==> src/rtl/exp_sched.sv <==
// Round-robin arbiter that shares one exponential engine among N_REQ requesters.
// Each accepted operand is issued, waited on (with a hang timeout) and returned tagged with its requester id.
module exp_sched #(
  parameter int N_REQ   = 4,
  parameter int ID_W    = 2,
  parameter int TIMEOUT = 1023,
  parameter int CNT_W   = 10
) (
  input  logic                  clk,
  input  logic                  rst,
  input  logic [N_REQ-1:0]      req_valid,
  input  logic [16*N_REQ-1:0]   req_x,
  output logic [N_REQ-1:0]      req_ready,
  output logic                  resp_valid,
  output logic [ID_W-1:0]       resp_id,
  output logic [1:0]            resp_int,
  output logic [15:0]           resp_frac,
  output logic                  resp_timeout,
  output logic                  busy,
  output logic                  exp_start,
  output logic [15:0]           exp_x,
  input  logic                  exp_done,
  input  logic [1:0]            exp_int,
  input  logic [15:0]           exp_frac
);

  typedef enum logic [1:0] {
    S_IDLE  = 2'd0,
    S_ISSUE = 2'd1,
    S_WAIT  = 2'd2,
    S_RESP  = 2'd3
  } state_e;

  state_e            state_q, state_d;
  logic [ID_W-1:0]   ptr_q, ptr_d;
  logic [ID_W-1:0]   id_q, id_d;
  logic [CNT_W-1:0]  cnt_q, cnt_d;
  logic [15:0]       exp_x_q, exp_x_d;
  logic              exp_start_q, exp_start_d;
  logic              busy_q, busy_d;
  logic              done_q, done_d;
  logic              resp_valid_q, resp_valid_d;
  logic [ID_W-1:0]   resp_id_q, resp_id_d;
  logic [1:0]        resp_int_q, resp_int_d;
  logic [15:0]       resp_frac_q, resp_frac_d;
  logic              resp_timeout_q, resp_timeout_d;

  logic              grant_found;
  logic [ID_W-1:0]   grant_id;
  logic [ID_W-1:0]   cand;
  logic [15:0]       sel_x;
  logic              done_edge;

  // Search starts just after the last winner, so the previous grantee has lowest priority.
  always_comb begin
    grant_found = 1'b0;
    grant_id    = '0;
    cand        = '0;
    for (int k = 1; k <= N_REQ; k++) begin
      cand = ID_W'((int'(ptr_q) + k) % N_REQ);
      if (!grant_found && req_valid[cand]) begin
        grant_found = 1'b1;
        grant_id    = cand;
      end
    end
    sel_x = '0;
    for (int i = 0; i < N_REQ; i++) begin
      if (grant_id == ID_W'(i)) sel_x = req_x[16*i +: 16];
    end
  end

  // NOTE: every signal driven here gets a default first, so no path leaves one unassigned and no latch is inferred.
  always_comb begin
    state_d        = state_q;
    ptr_d          = ptr_q;
    id_d           = id_q;
    cnt_d          = cnt_q;
    exp_x_d        = exp_x_q;
    resp_id_d      = resp_id_q;
    resp_int_d     = resp_int_q;
    resp_frac_d    = resp_frac_q;
    resp_timeout_d = resp_timeout_q;
    done_d         = exp_done;
    done_edge      = exp_done & ~done_q;
    req_ready      = '0;

    case (state_q)
      S_IDLE: begin
        if (grant_found) begin
          state_d = S_ISSUE;
          ptr_d   = grant_id;
          id_d    = grant_id;
          exp_x_d = sel_x;
          // Accept strobe is combinational, so it is forced low while reset is held.
          if (rst) req_ready = {{(N_REQ-1){1'b0}}, 1'b1} << grant_id;
        end
      end
      S_ISSUE: begin
        cnt_d   = '0;
        state_d = S_WAIT;
      end
      S_WAIT: begin
        if (done_edge) begin
          resp_int_d     = exp_int;
          resp_frac_d    = exp_frac;
          resp_timeout_d = 1'b0;
          resp_id_d      = id_q;
          exp_x_d        = '0;
          state_d        = S_RESP;
        end else if (cnt_q == CNT_W'(TIMEOUT)) begin
          resp_int_d     = '0;
          resp_frac_d    = '0;
          resp_timeout_d = 1'b1;
          resp_id_d      = id_q;
          exp_x_d        = '0;
          state_d        = S_RESP;
        end else begin
          cnt_d = cnt_q + 1'b1;
        end
      end
      S_RESP: begin
        state_d = S_IDLE;
      end
      default: begin
        state_d = S_IDLE;
      end
    endcase

    // Strobes and busy are registered copies of the next state.
    exp_start_d  = (state_d == S_ISSUE);
    resp_valid_d = (state_d == S_RESP);
    busy_d       = (state_d != S_IDLE);
  end

  // NOTE: state registers use non-blocking assignments so all flops update together at the edge.
  always_ff @(posedge clk or negedge rst) begin
    if (!rst) begin
      state_q        <= S_IDLE;
      ptr_q          <= ID_W'(N_REQ - 1);
      id_q           <= '0;
      cnt_q          <= '0;
      exp_x_q        <= '0;
      exp_start_q    <= 1'b0;
      busy_q         <= 1'b0;
      done_q         <= 1'b0;
      resp_valid_q   <= 1'b0;
      resp_id_q      <= '0;
      resp_int_q     <= '0;
      resp_frac_q    <= '0;
      resp_timeout_q <= 1'b0;
    end else begin
      state_q        <= state_d;
      ptr_q          <= ptr_d;
      id_q           <= id_d;
      cnt_q          <= cnt_d;
      exp_x_q        <= exp_x_d;
      exp_start_q    <= exp_start_d;
      busy_q         <= busy_d;
      done_q         <= done_d;
      resp_valid_q   <= resp_valid_d;
      resp_id_q      <= resp_id_d;
      resp_int_q     <= resp_int_d;
      resp_frac_q    <= resp_frac_d;
      resp_timeout_q <= resp_timeout_d;
    end
  end

  assign exp_start    = exp_start_q;
  assign exp_x        = exp_x_q;
  assign busy         = busy_q;
  assign resp_valid   = resp_valid_q;
  assign resp_id      = resp_id_q;
  assign resp_int     = resp_int_q;
  assign resp_frac    = resp_frac_q;
  assign resp_timeout = resp_timeout_q;

endmodule
==> config.mk <==
export PLATFORM = ihp-sg13g2
export DESIGN_NAME = exp_sched
export DESIGN_NICKNAME = d
export VERILOG_FILES = /design/src/rtl/exp_sched.sv
export SDC_FILE = /design/constraint.sdc
export NUM_CORES = 1
export LEC_CHECK = 0
export BUFFER_PORTS_ARGS = -buffer_cell sg13g2_buf_2
export CORE_MARGIN = 30
export CORE_UTILIZATION = 40
export CTS_BUF_LIST = sg13g2_buf_2
export DETAILED_ROUTE_END_ITERATION = 7
export PLACE_DENSITY = 0.77
export SLEW_MARGIN = 20
export SYNTH_ARGS = -nofsm -noshare
export SYNTH_HDL_FRONTEND = slang
export SYNTH_SLANG_ARGS = --single-unit
==> constraint.sdc <==
create_clock -name clk -period 1.8 [get_ports clk]
set_clock_uncertainty 0.15 [all_clocks]
set_input_delay 0.36 -clock clk [delete_from_list [all_inputs] [get_ports clk]]
set_output_delay 0.36 -clock clk [all_outputs]
set_load 0.1 [all_outputs]
==> Yosys cells after proc, flatten, opt, wreduce, memory -nomap -nowiden <==
Index checks and enable logic that the tools add are counted.
{ "totals": {"register_bits": 57, "latch_bits": 0, "mem_bits_rw": 0, "romBits": 0, "inputBits": 89, "out_inout_bits": 44, "elab_cells": 95, "memories": 0} }
{ "op_classes": {"n_addsub": 5, "mul": 0, "div_mod_pow": 0, "magnitude_cmp": 4, "n_eq_ne": 13, "shift": 1, "muxes": 41, "bitwise": 2, "n_reduce_logical": 16} }
{ "op_table": {"columns": ["operator", "n"], "rows": [
  ["$mux 16", 8],
  ["$pmux 16 s2", 1],
  ["$mux 2", 11],
  ["$mux 10", 2],
  ["$pmux 10 s2", 1],
  ["$lt 2x3->1 const B", 4],
  ["$mux 4", 3],
  ["$add 10x1->10 const B", 1],
  ["$eq 10x10->1 const B", 1],
  ["$eq 2x2->1 const B", 5],
  ["$mux 1", 10],
  ["$bmux 1 s2", 4],
  ["$pmux 2 s4", 1],
  ["$reduce_bool 2->1", 4],
  ["$eq 2x1->1 const B", 3],
  ["$ne 2x2->1 const B", 3],
  ["$reduce_and 3->1", 2],
  ["$add 2x1->2 const B", 2],
  ["$add 2x2->2 const B", 2],
  ["$logic_not 2->1", 2],
  ["$reduce_and 2->1", 2],
  ["$shl 1x2->4 const A", 1],
  ["$logic_and 1x1->1", 3],
  ["$logic_not 1->1", 3],
  ["other kinds (3)", 3]
]} }

==> Depth between registers and ports, before layout <==
Gate-level depths: netlist of run 1.
{ "logic_depth": {"depth_word": 20, "depth_mapped": 8, "ltp_nobuf": 8} }

==> Worst setup path after synthesis of run 1 <==
No wires, ideal clock.
{ "synth_timing": {"path_kind": "input-to-output", "startpoint": "input req_valid[1]", "endpoint": "output req_ready[0]", "arrival_time_ns": 1.963, "required_ns": 1.290, "slack_ns": -0.673, "stages": 6, "n_path_buf": 2, "cell_sequence": "or2_1 -> a221oi_1 -> buf_2 -> inv_1 -> buf_2 -> nor3_1"} }
{ "synth_via": {"elab_chain_len": 16, "word_cells_on_any_way": 26, "classes_between": "1 x shift; 19 x mux; 6 x reduce/logical"} }
{ "synth_lines": {"columns": ["element", "line_no", "source"], "rows": [
  ["from (decl)", "11", "input logic [N_REQ-1:0] req_valid,"],
  ["$bmux 1 s2", "61", "if (!grant_found && req_valid[cand]) begin"],
  ["$mux 1 (not written as such)", "61", null],
  ["$mux 1", "61", null],
  ["$logic_not 1->1", "61", null],
  ["$logic_and 1x1->1", "61", null],
  ["$mux 1", "61", null],
  ["$logic_not 1->1", "61", null],
  ["$logic_and 1x1->1", "61", null],
  ["$mux 1", "61", null],
  ["$logic_not 1->1", "61", null],
  ["$logic_and 1x1->1", "61", null],
  ["$mux 2", "61", null],
  ["$shl 1x2->4", "95", "if (rst) req_ready = {{(N_REQ-1){1'b0}}, 1'b1} << grant_id;"],
  ["$mux 4", "95", null],
  ["$mux 4 *", "89", "if (grant_found) begin"],
  ["$mux 4 *", "87", "case (state_q)"],
  ["to (decl)", "13", "output logic [N_REQ-1:0] req_ready,"]
]} }
Every way passes the cells marked *; elsewhere a longest branch is shown, timed or not. The select of a mux whose other input is x is not followed.

==> Final worst setup path of run 1 <==
{ "layout_timing": {"startpoint": "input req_valid[1]", "endpoint": "output req_ready[3]"} }
Same word-level chain as after synthesis.

==> flow_metrics.env, run 1 <==
export IMPL_die_y_um=174.6
export IMPL_drive_gt1_share_pct=34.35
export IMPL_cp_top_family="simple AND/OR/NAND/NOR gates"
export IMPL_startpoint="req_valid[1]"
export IMPL_n_tap_cell=0
export IMPL_period_share_pct=99.97
export IMPL_ys_seq_elements=57
export IMPL_port_buffers=132
export IMPL_crit_path_cell_trace="buf_2, or2_1, a21o_1, a22oi_1, nand3_1, nor2_1, buf_2, buf_16"
export IMPL_synthCells=307
export IMPL_setup_viol=0
export IMPL_vias_per_cell=5.915
export IMPL_p_per_area_nw_per_um2=878.3
export IMPL_endpoint_kind="primary output"
export IMPL_netlist_top_cells_area="dfrbpq_1 53%, nand3_1 8.6%, a22oi_1 8.5%"
export IMPL_diodes=0
export IMPL_die_w_um=174.6
export IMPL_internal_power_mw=3.465
export IMPL_ff2ff_path_depth=8
export IMPL_reg2reg_to="resp_frac[10]$_DFFE_PN0P_"
export IMPL_p_comb_share_pct=49.5
export IMPL_drt_total_wl_um=15010
export IMPL_grt_max_degree=17
export IMPL_placed_area_um2=6795
export IMPL_slew_headroom_pct=90.02
export IMPL_r2r_start="state_q[1]$_DFF_PN0_"
export IMPL_synth_area_um2=5256
export IMPL_grt_pass1_vias=3049
export IMPL_violations="max-fanout violations"
export IMPL_ys_flop_type="dfrbpq_1"
export IMPL_drv_fanout=1
export IMPL_syn_num_nets=396
export IMPL_final_area_um2=7034
export IMPL_dpl_hpwl_um=12470
export IMPL_drv_cap=0
export IMPL_drt_initial_drc_count=128
export IMPL_yosysWarnings=1
export IMPL_synth_most_common_cell="dfrbpq_1"
export IMPL_p_seq_share_pct=42.6
export IMPL_yosysSeqAreaShare_pct=53.14
export IMPL_fmax_mhz=555.7
export IMPL_swShare_pct=43.92
export IMPL_endpoint="req_ready[3]"
export IMPL_worstPathBufferInverterCount=3
export IMPL_yosys_area_top_type="dfrbpq_1"
export IMPL_final_hold_viol_count=0
export IMPL_rows=30
export IMPL_cts_htree_levels=4
export IMPL_slowest_delay_ns=0.18
export IMPL_grt_pass1_wl_um=22140
export IMPL_path_depth=8
export IMPL_slew_viol_final=0
export IMPL_clock_latency_ns=0.31
export IMPL_num_vias=2910
export IMPL_io_pins=133
export IMPL_clkPwrFrac_pct=8.0
export IMPL_firstDrtPassIters=4
export IMPL_ir_worst_vdd_mv=11.89
export IMPL_nets=576
export IMPL_synth_cell_types=30
export IMPL_r2r_slack_ns=0.18
export IMPL_initial_core_util_pct=40.57
export IMPL_synth_area_per_cell_um2=17.12
export IMPL_cp_required_ns=1.29
export IMPL_p_leak_nw=411.0
export IMPL_clock_path_buffers=2
export IMPL_dieArea_um2=30500
export IMPL_gp_congestion=0.6336
export IMPL_clockRootBuffer="buf_2"
export IMPL_worst_hold_path_type="primary input to flop"
export IMPL_status="finished with violations"
export IMPL_crit_path_max_fanout=4
export IMPL_cp_slowest_cell="nand3_1"
export IMPL_synth_commonest_cells="57 x dfrbpq_1, 50 x nand3_1, 41 x a22oi_1"
export IMPL_worst_slew_pin_transition_ns=0.2502
export IMPL_min_period_ns=1.800
export IMPL_worst_setup_path_type="primary input to primary output"
export IMPL_fin_hold_ws_ns=0.07082
export IMPL_avgRoutedWirePerCell_um=30.50
export IMPL_area_delta_synth_final_pct=33.83
export IMPL_p_sw_mw=2.714
export IMPL_clock_sinks=57
export IMPL_grtUsageTotal_pct=6.608
export IMPL_cp_arrival_ns=1.29
export IMPL_ant_nets=0
export IMPL_cts_tree="done"
export IMPL_core_area_um2=12950
export IMPL_startpoint_type="primary input"
export IMPL_yosysTopAreaCellShare_pct=53.14
export IMPL_grt_ovfl_total=0
export IMPL_cts_buffers=17
export IMPL_path_clk_slew_ns=0.06
export IMPL_cp_common_cell="buf_2"
export IMPL_grt_antenna_before_repair=0
export IMPL_rsz0062_at_grt="true"
export IMPL_drcViolationCount=0
-- cell usage in the layout, fill, tap and decap left out, types with 3 or more instances in the layout --
cell      synthesis  routed
nor3_1            8       7
buf_8             2       3
dfrbpq_1         57      56
a22oi_1          41      41
nand2b_1          3       3
nor2_2            2       4
nand2_1          13      12
inv_1            29      36
nor2_1           11       9
o21ai_1          16      16
nand3_1          50      50
nor3_2            3       4
mux2_1           18      18
buf_16            0       4
and2_1            5       5
a21oi_1          13      13
buf_2            11     149
buf_1             5      39
-- worst min-delay path, stage by stage --
cell and delay, ns:
buf_2 0.06, nand3_1 0.03, nand3_1 0.05
-- state kept, by name, indices dropped and copies added, names as in the netlist --
name          cells
busy              1
resp_timeout      1
exp_x            16
id_q              2
cnt_q            10
state_q           2
resp_valid        1
ptr_q             2
resp_frac        16
resp_int          2
resp_id           2
exp_start         1
done_q            1
-- layout make-up --
type	count	area, um^2
fillers	746	5920
repair buffers	180	1764
clock inverters	7	38.10
clock buffers	17	154.2
flip-flops and latches	57	2794
multi-input cells	201	2116
inverters	30	168.7
-- routing by layer --
metal | wire [um] | part of all wire (%) | track usage [%] | vias to the layer above
Metal3 | 7651 | 51 | 11.93 | 57
Metal1 | - | - | - | 1511
Metal4 | 364 | 2.4 | 0 | 2
Metal5 | 1 | 0.0067 | 0 | -
Metal2 | 6988 | 47 | 14.76 | 1340
-- cell families (layout without fill, tap and decap cells) --
family                    Yosys count  count (layout)  synth area share [%]
AOI/OAI and AO/OA                  74              74                 14.51
xor gates and xnor gates            1               1                0.2762
buffers and inverters              49             234                 6.975
DFF                                57              57                 53.14
muxes                              18              18                 6.215
and+or+nand+nor                   108             108                 18.89
-- how the worst min path moves through the flow --
stage / startpoint / to / slack (ns) / depth (start not counted)
2_1_floorplan: ptr_q[0]$_DFFE_PN1P_ / ptr_q[0]$_DFFE_PN1P_ / 0.12 / 2
3_3_place_gp: resp_frac[13]$_DFFE_PN0P_ / resp_frac[13]$_DFFE_PN0P_ / 0.14 / 2
5_1_grt: req_x[48] / exp_x[0]$_DFFE_PN0P_ / 0.03 / 3
3_5_place_dp: resp_frac[6]$_DFFE_PN0P_ / resp_frac[6]$_DFFE_PN0P_ / 0.14 / 2
6_report: req_x[48] / exp_x[0]$_DFFE_PN0P_ / 0.07 / 3
4_1_cts: req_x[53] / exp_x[5]$_DFFE_PN0P_ / 0.05 / 3
-- per-stage QoR --
step / utilization [%] / setup TNS, ns / power, mW / setup slack (ns) / std cells
floorplan: - / -0.8140 / 4.888 / -0.2497 / 307
global placement: 52.45 / 0 / 5.635 / 0.02847 / 464
detailed placement: 52.45 / -0.2387 / 5.697 / -0.05292 / 464
CTS: 54.30 / -0.01673 / 6.195 / -0.01673 / 492
global route: 54.30 / -0.3118 / 6.439 / -0.1186 / 492
finish: 54.30 / 0 / 6.179 / 0.0004956 / 492
-- power by group through the flow --
stage	Combinational [mW]	Clock, mW	Sequential, mW
after global placement	3.00	0	2.64
after floorplan	0.976	0	3.91
after global routing	3.23	0.552	2.66
after CTS	3.06	0.503	2.63
final	3.06	0.491	2.63
after detailed placement	3.05	0	2.65
-- what timing repair did --
action,CTS,global route
endpoints found under the hold margin,1,0
endpoints found under the setup margin,4,4
pin swaps,5,4
hold buffers,1,0
gates resized for setup,3,0
setup buffers,3,0
(Power assumes the default switching activity.)
==> run 2: changes to the inputs <==
BUFFER_PORTS_ARGS = not set   (was -buffer_cell sg13g2_buf_2)
CORE_UTILIZATION = 35   (was 40)
DONT_BUFFER_PORTS = 1   (was not set)
PLACE_DENSITY = 0.59   (was 0.77)
SKIP_LAST_GASP = 1   (was not set)
==> flow_metrics.env, run 2 (synthesized netlist as in run 1, its figures left out) <==
export IMPL_r2r_start="ptr_q[0]$_DFFE_PN1P_"
export IMPL_worst_slew_pin_transition_ns=0.5364
export IMPL_final_hold_viol_count=0
export IMPL_drv_fanout=4
export IMPL_clock_latency_ns=0.32
export IMPL_ant_nets=0
export IMPL_drive_gt1_share_pct=11.43
export IMPL_reg2reg_to="id_q[0]$_DFFE_PN0P_"
export IMPL_num_vias=2705
export IMPL_layout_common_cells="55 x dfrbpq_1, 55 x dlygate4sd3_1, 50 x nand3_1, 41 x a22oi_1, 38 x buf_1"
export IMPL_rsz0062_at_grt="true"
export IMPL_slowest_delay_ns=0.21
export IMPL_cts_buffers=17
export IMPL_path_clk_slew_ns=0.06
export IMPL_gp_congestion=0.6049
export IMPL_grtUsageTotal_pct=5.429
export IMPL_final_area_um2=6688
export IMPL_initial_core_util_pct=35.64
export IMPL_cp_top_family="buffers and inverters"
export IMPL_cp_arrival_ns=1.85
export IMPL_grt_max_degree=60
export IMPL_clkPwrFrac_pct=8.4
export IMPL_startpoint_type="flop"
export IMPL_crit_path_max_fanout=4
export IMPL_ff2ff_path_depth=17
export IMPL_die_w_um=182.6
export IMPL_fin_hold_ws_ns=0.03051
export IMPL_rows=32
export IMPL_nets=504
export IMPL_vias_per_cell=6.440
export IMPL_avgRoutedWirePerCell_um=35.27
export IMPL_grt_pass1_wl_um=19450
export IMPL_port_buffers=0
export IMPL_io_pins=133
export IMPL_swShare_pct=44.81
export IMPL_ir_worst_vdd_mv=13.54
export IMPL_p_leak_nw=548.9
export IMPL_endpoint="id_q[0]$_DFFE_PN0P_"
export IMPL_clock_sinks=57
export IMPL_n_tap_cell=0
export IMPL_drcViolationCount=0
export IMPL_setup_viol=0
export IMPL_core_area_um2=14750
export IMPL_cp_slowest_cell="dfrbpq_2"
export IMPL_path_depth=17
export IMPL_dieArea_um2=33320
export IMPL_min_period_ns=1.800
export IMPL_crit_path_cell_trace="nand2_2, o21ai_1, a221oi_1, buf_2, buf_1, buf_1, buf_1, buf_1, buf_1, buf_1, buf_1, buf_1, buf_1, buf_1, buf_1, buf_1, a21oi_1"
export IMPL_diodes=0
export IMPL_die_y_um=182.6
export IMPL_drv_cap=0
export IMPL_worst_hold_path_type="primary input to flop"
export IMPL_grt_ovfl_total=0
export IMPL_startpoint="ptr_q[0]$_DFFE_PN1P_"
export IMPL_status="finished with violations"
export IMPL_period_share_pct=99.97
export IMPL_cp_common_cell="buf_1"
export IMPL_p_comb_share_pct=24.3
export IMPL_slew_viol_final=0
export IMPL_worst_setup_path_type="flop to flop"
export IMPL_cts_tree="done"
export IMPL_placed_area_um2=5445
export IMPL_cp_required_ns=1.85
export IMPL_grt_antenna_before_repair=0
export IMPL_fmax_mhz=555.7
export IMPL_internal_power_mw=3.291
export IMPL_p_sw_mw=2.673
export IMPL_r2r_slack_ns=0.0005
export IMPL_violations="max-fanout violations"
export IMPL_p_per_area_nw_per_um2=891.8
export IMPL_drt_total_wl_um=14810
export IMPL_endpoint_kind="flop"
export IMPL_slew_headroom_pct=78.61
export IMPL_worstPathBufferInverterCount=13
export IMPL_clock_path_buffers=2
export IMPL_dpl_hpwl_um=10580
export IMPL_p_seq_share_pct=67.3
export IMPL_grt_pass1_vias=2571
export IMPL_clockRootBuffer="buf_2"
export IMPL_firstDrtPassIters=4
export IMPL_drt_initial_drc_count=176
export IMPL_area_delta_synth_final_pct=27.24
export IMPL_cts_htree_levels=4
## run 2: cell count changes in the layout (fill, tap and decap cells not counted), sizes merged
cell and delta:
dlygate4sd3 +54, buf -126
## run 2: per-stage QoR
step	std cells	utilization [%]	power, mW	TNS [ns]	worst slack [ns]
3_3_place_gp	324	36.92	5.283	0	0.09323
6_report	420	45.35	5.964	0	0.0004965
2_1_floorplan	307	-	4.888	-0.8140	-0.2497
5_1_grt	420	45.35	6.241	-0.2441	-0.08008
4_1_cts	372	40.71	5.860	-0.001344	-0.001344
3_5_place_dp	324	36.92	5.311	0	0.04091
## run 2: final cells by class
| class | count | area (um^2) |
|---|---|---|
| Fill cell | 865 | 8060 |
| Sequential cell | 57 | 2796 |
| Multi-Input combinational cell | 201 | 2123 |
| Timing Repair Buffer | 108 | 1403 |
| Inverter | 30 | 174.2 |
| Clock buffer | 17 | 154.2 |
| Clock inverter | 7 | 38.10 |
## run 2: worst min path at each step
stage	end	slack, ns	cells past startpoint	start
6_report	exp_x[9]$_DFFE_PN0P_	0.03	2	req_x[41]
5_1_grt	exp_x[9]$_DFFE_PN0P_	0.006	2	req_x[41]
4_1_cts	resp_int[1]$_DFFE_PN0P_	0.0008	2	exp_int[1]
3_5_place_dp	ptr_q[0]$_DFFE_PN1P_	0.15	2	ptr_q[0]$_DFFE_PN1P_
3_3_place_gp	ptr_q[0]$_DFFE_PN1P_	0.15	2	ptr_q[0]$_DFFE_PN1P_
2_1_floorplan	ptr_q[0]$_DFFE_PN1P_	0.12	2	ptr_q[0]$_DFFE_PN1P_
## run 2: power groups by stage
stage,clock network (mW),logic [mW],registers (mW)
finish,0.499,1.45,4.02
global route,0.576,1.60,4.07
CTS,0.522,1.30,4.03
detailed placement,0,1.26,4.05
global placement,0,1.23,4.05
floorplan,0,0.976,3.91
## run 2: worst register-to-register path: stages (launching register included)
cell      delay (ns)
dfrbpq_2        0.21
nand2_2         0.04
o21ai_1         0.05
a221oi_1        0.19
buf_2           0.16
buf_1           0.08
buf_1           0.07
buf_1           0.06
buf_1           0.07
buf_1           0.08
buf_1           0.08
buf_1           0.08
buf_1           0.07
buf_1           0.06
buf_1           0.06
buf_1           0.06
buf_1           0.07
a21oi_1         0.06
## run 2: timing repair
item	4_1_cts	5_1_grt
pin swaps	4	7
endpoints found under the setup margin	4	4
cloned	0	0
hold endpoints to repair	18	46
gates resized for setup	5	6
setup buffers	4	14
hold buffers	20	35
## run 2: metal layers
metal	vias to the layer above	routed length [um]	track usage (%)
Metal4	4	384	0
Metal2	1248	6906	11.55
Metal1	1367	-	-
Metal3	86	7507	10.26
Metal5	-	14	0
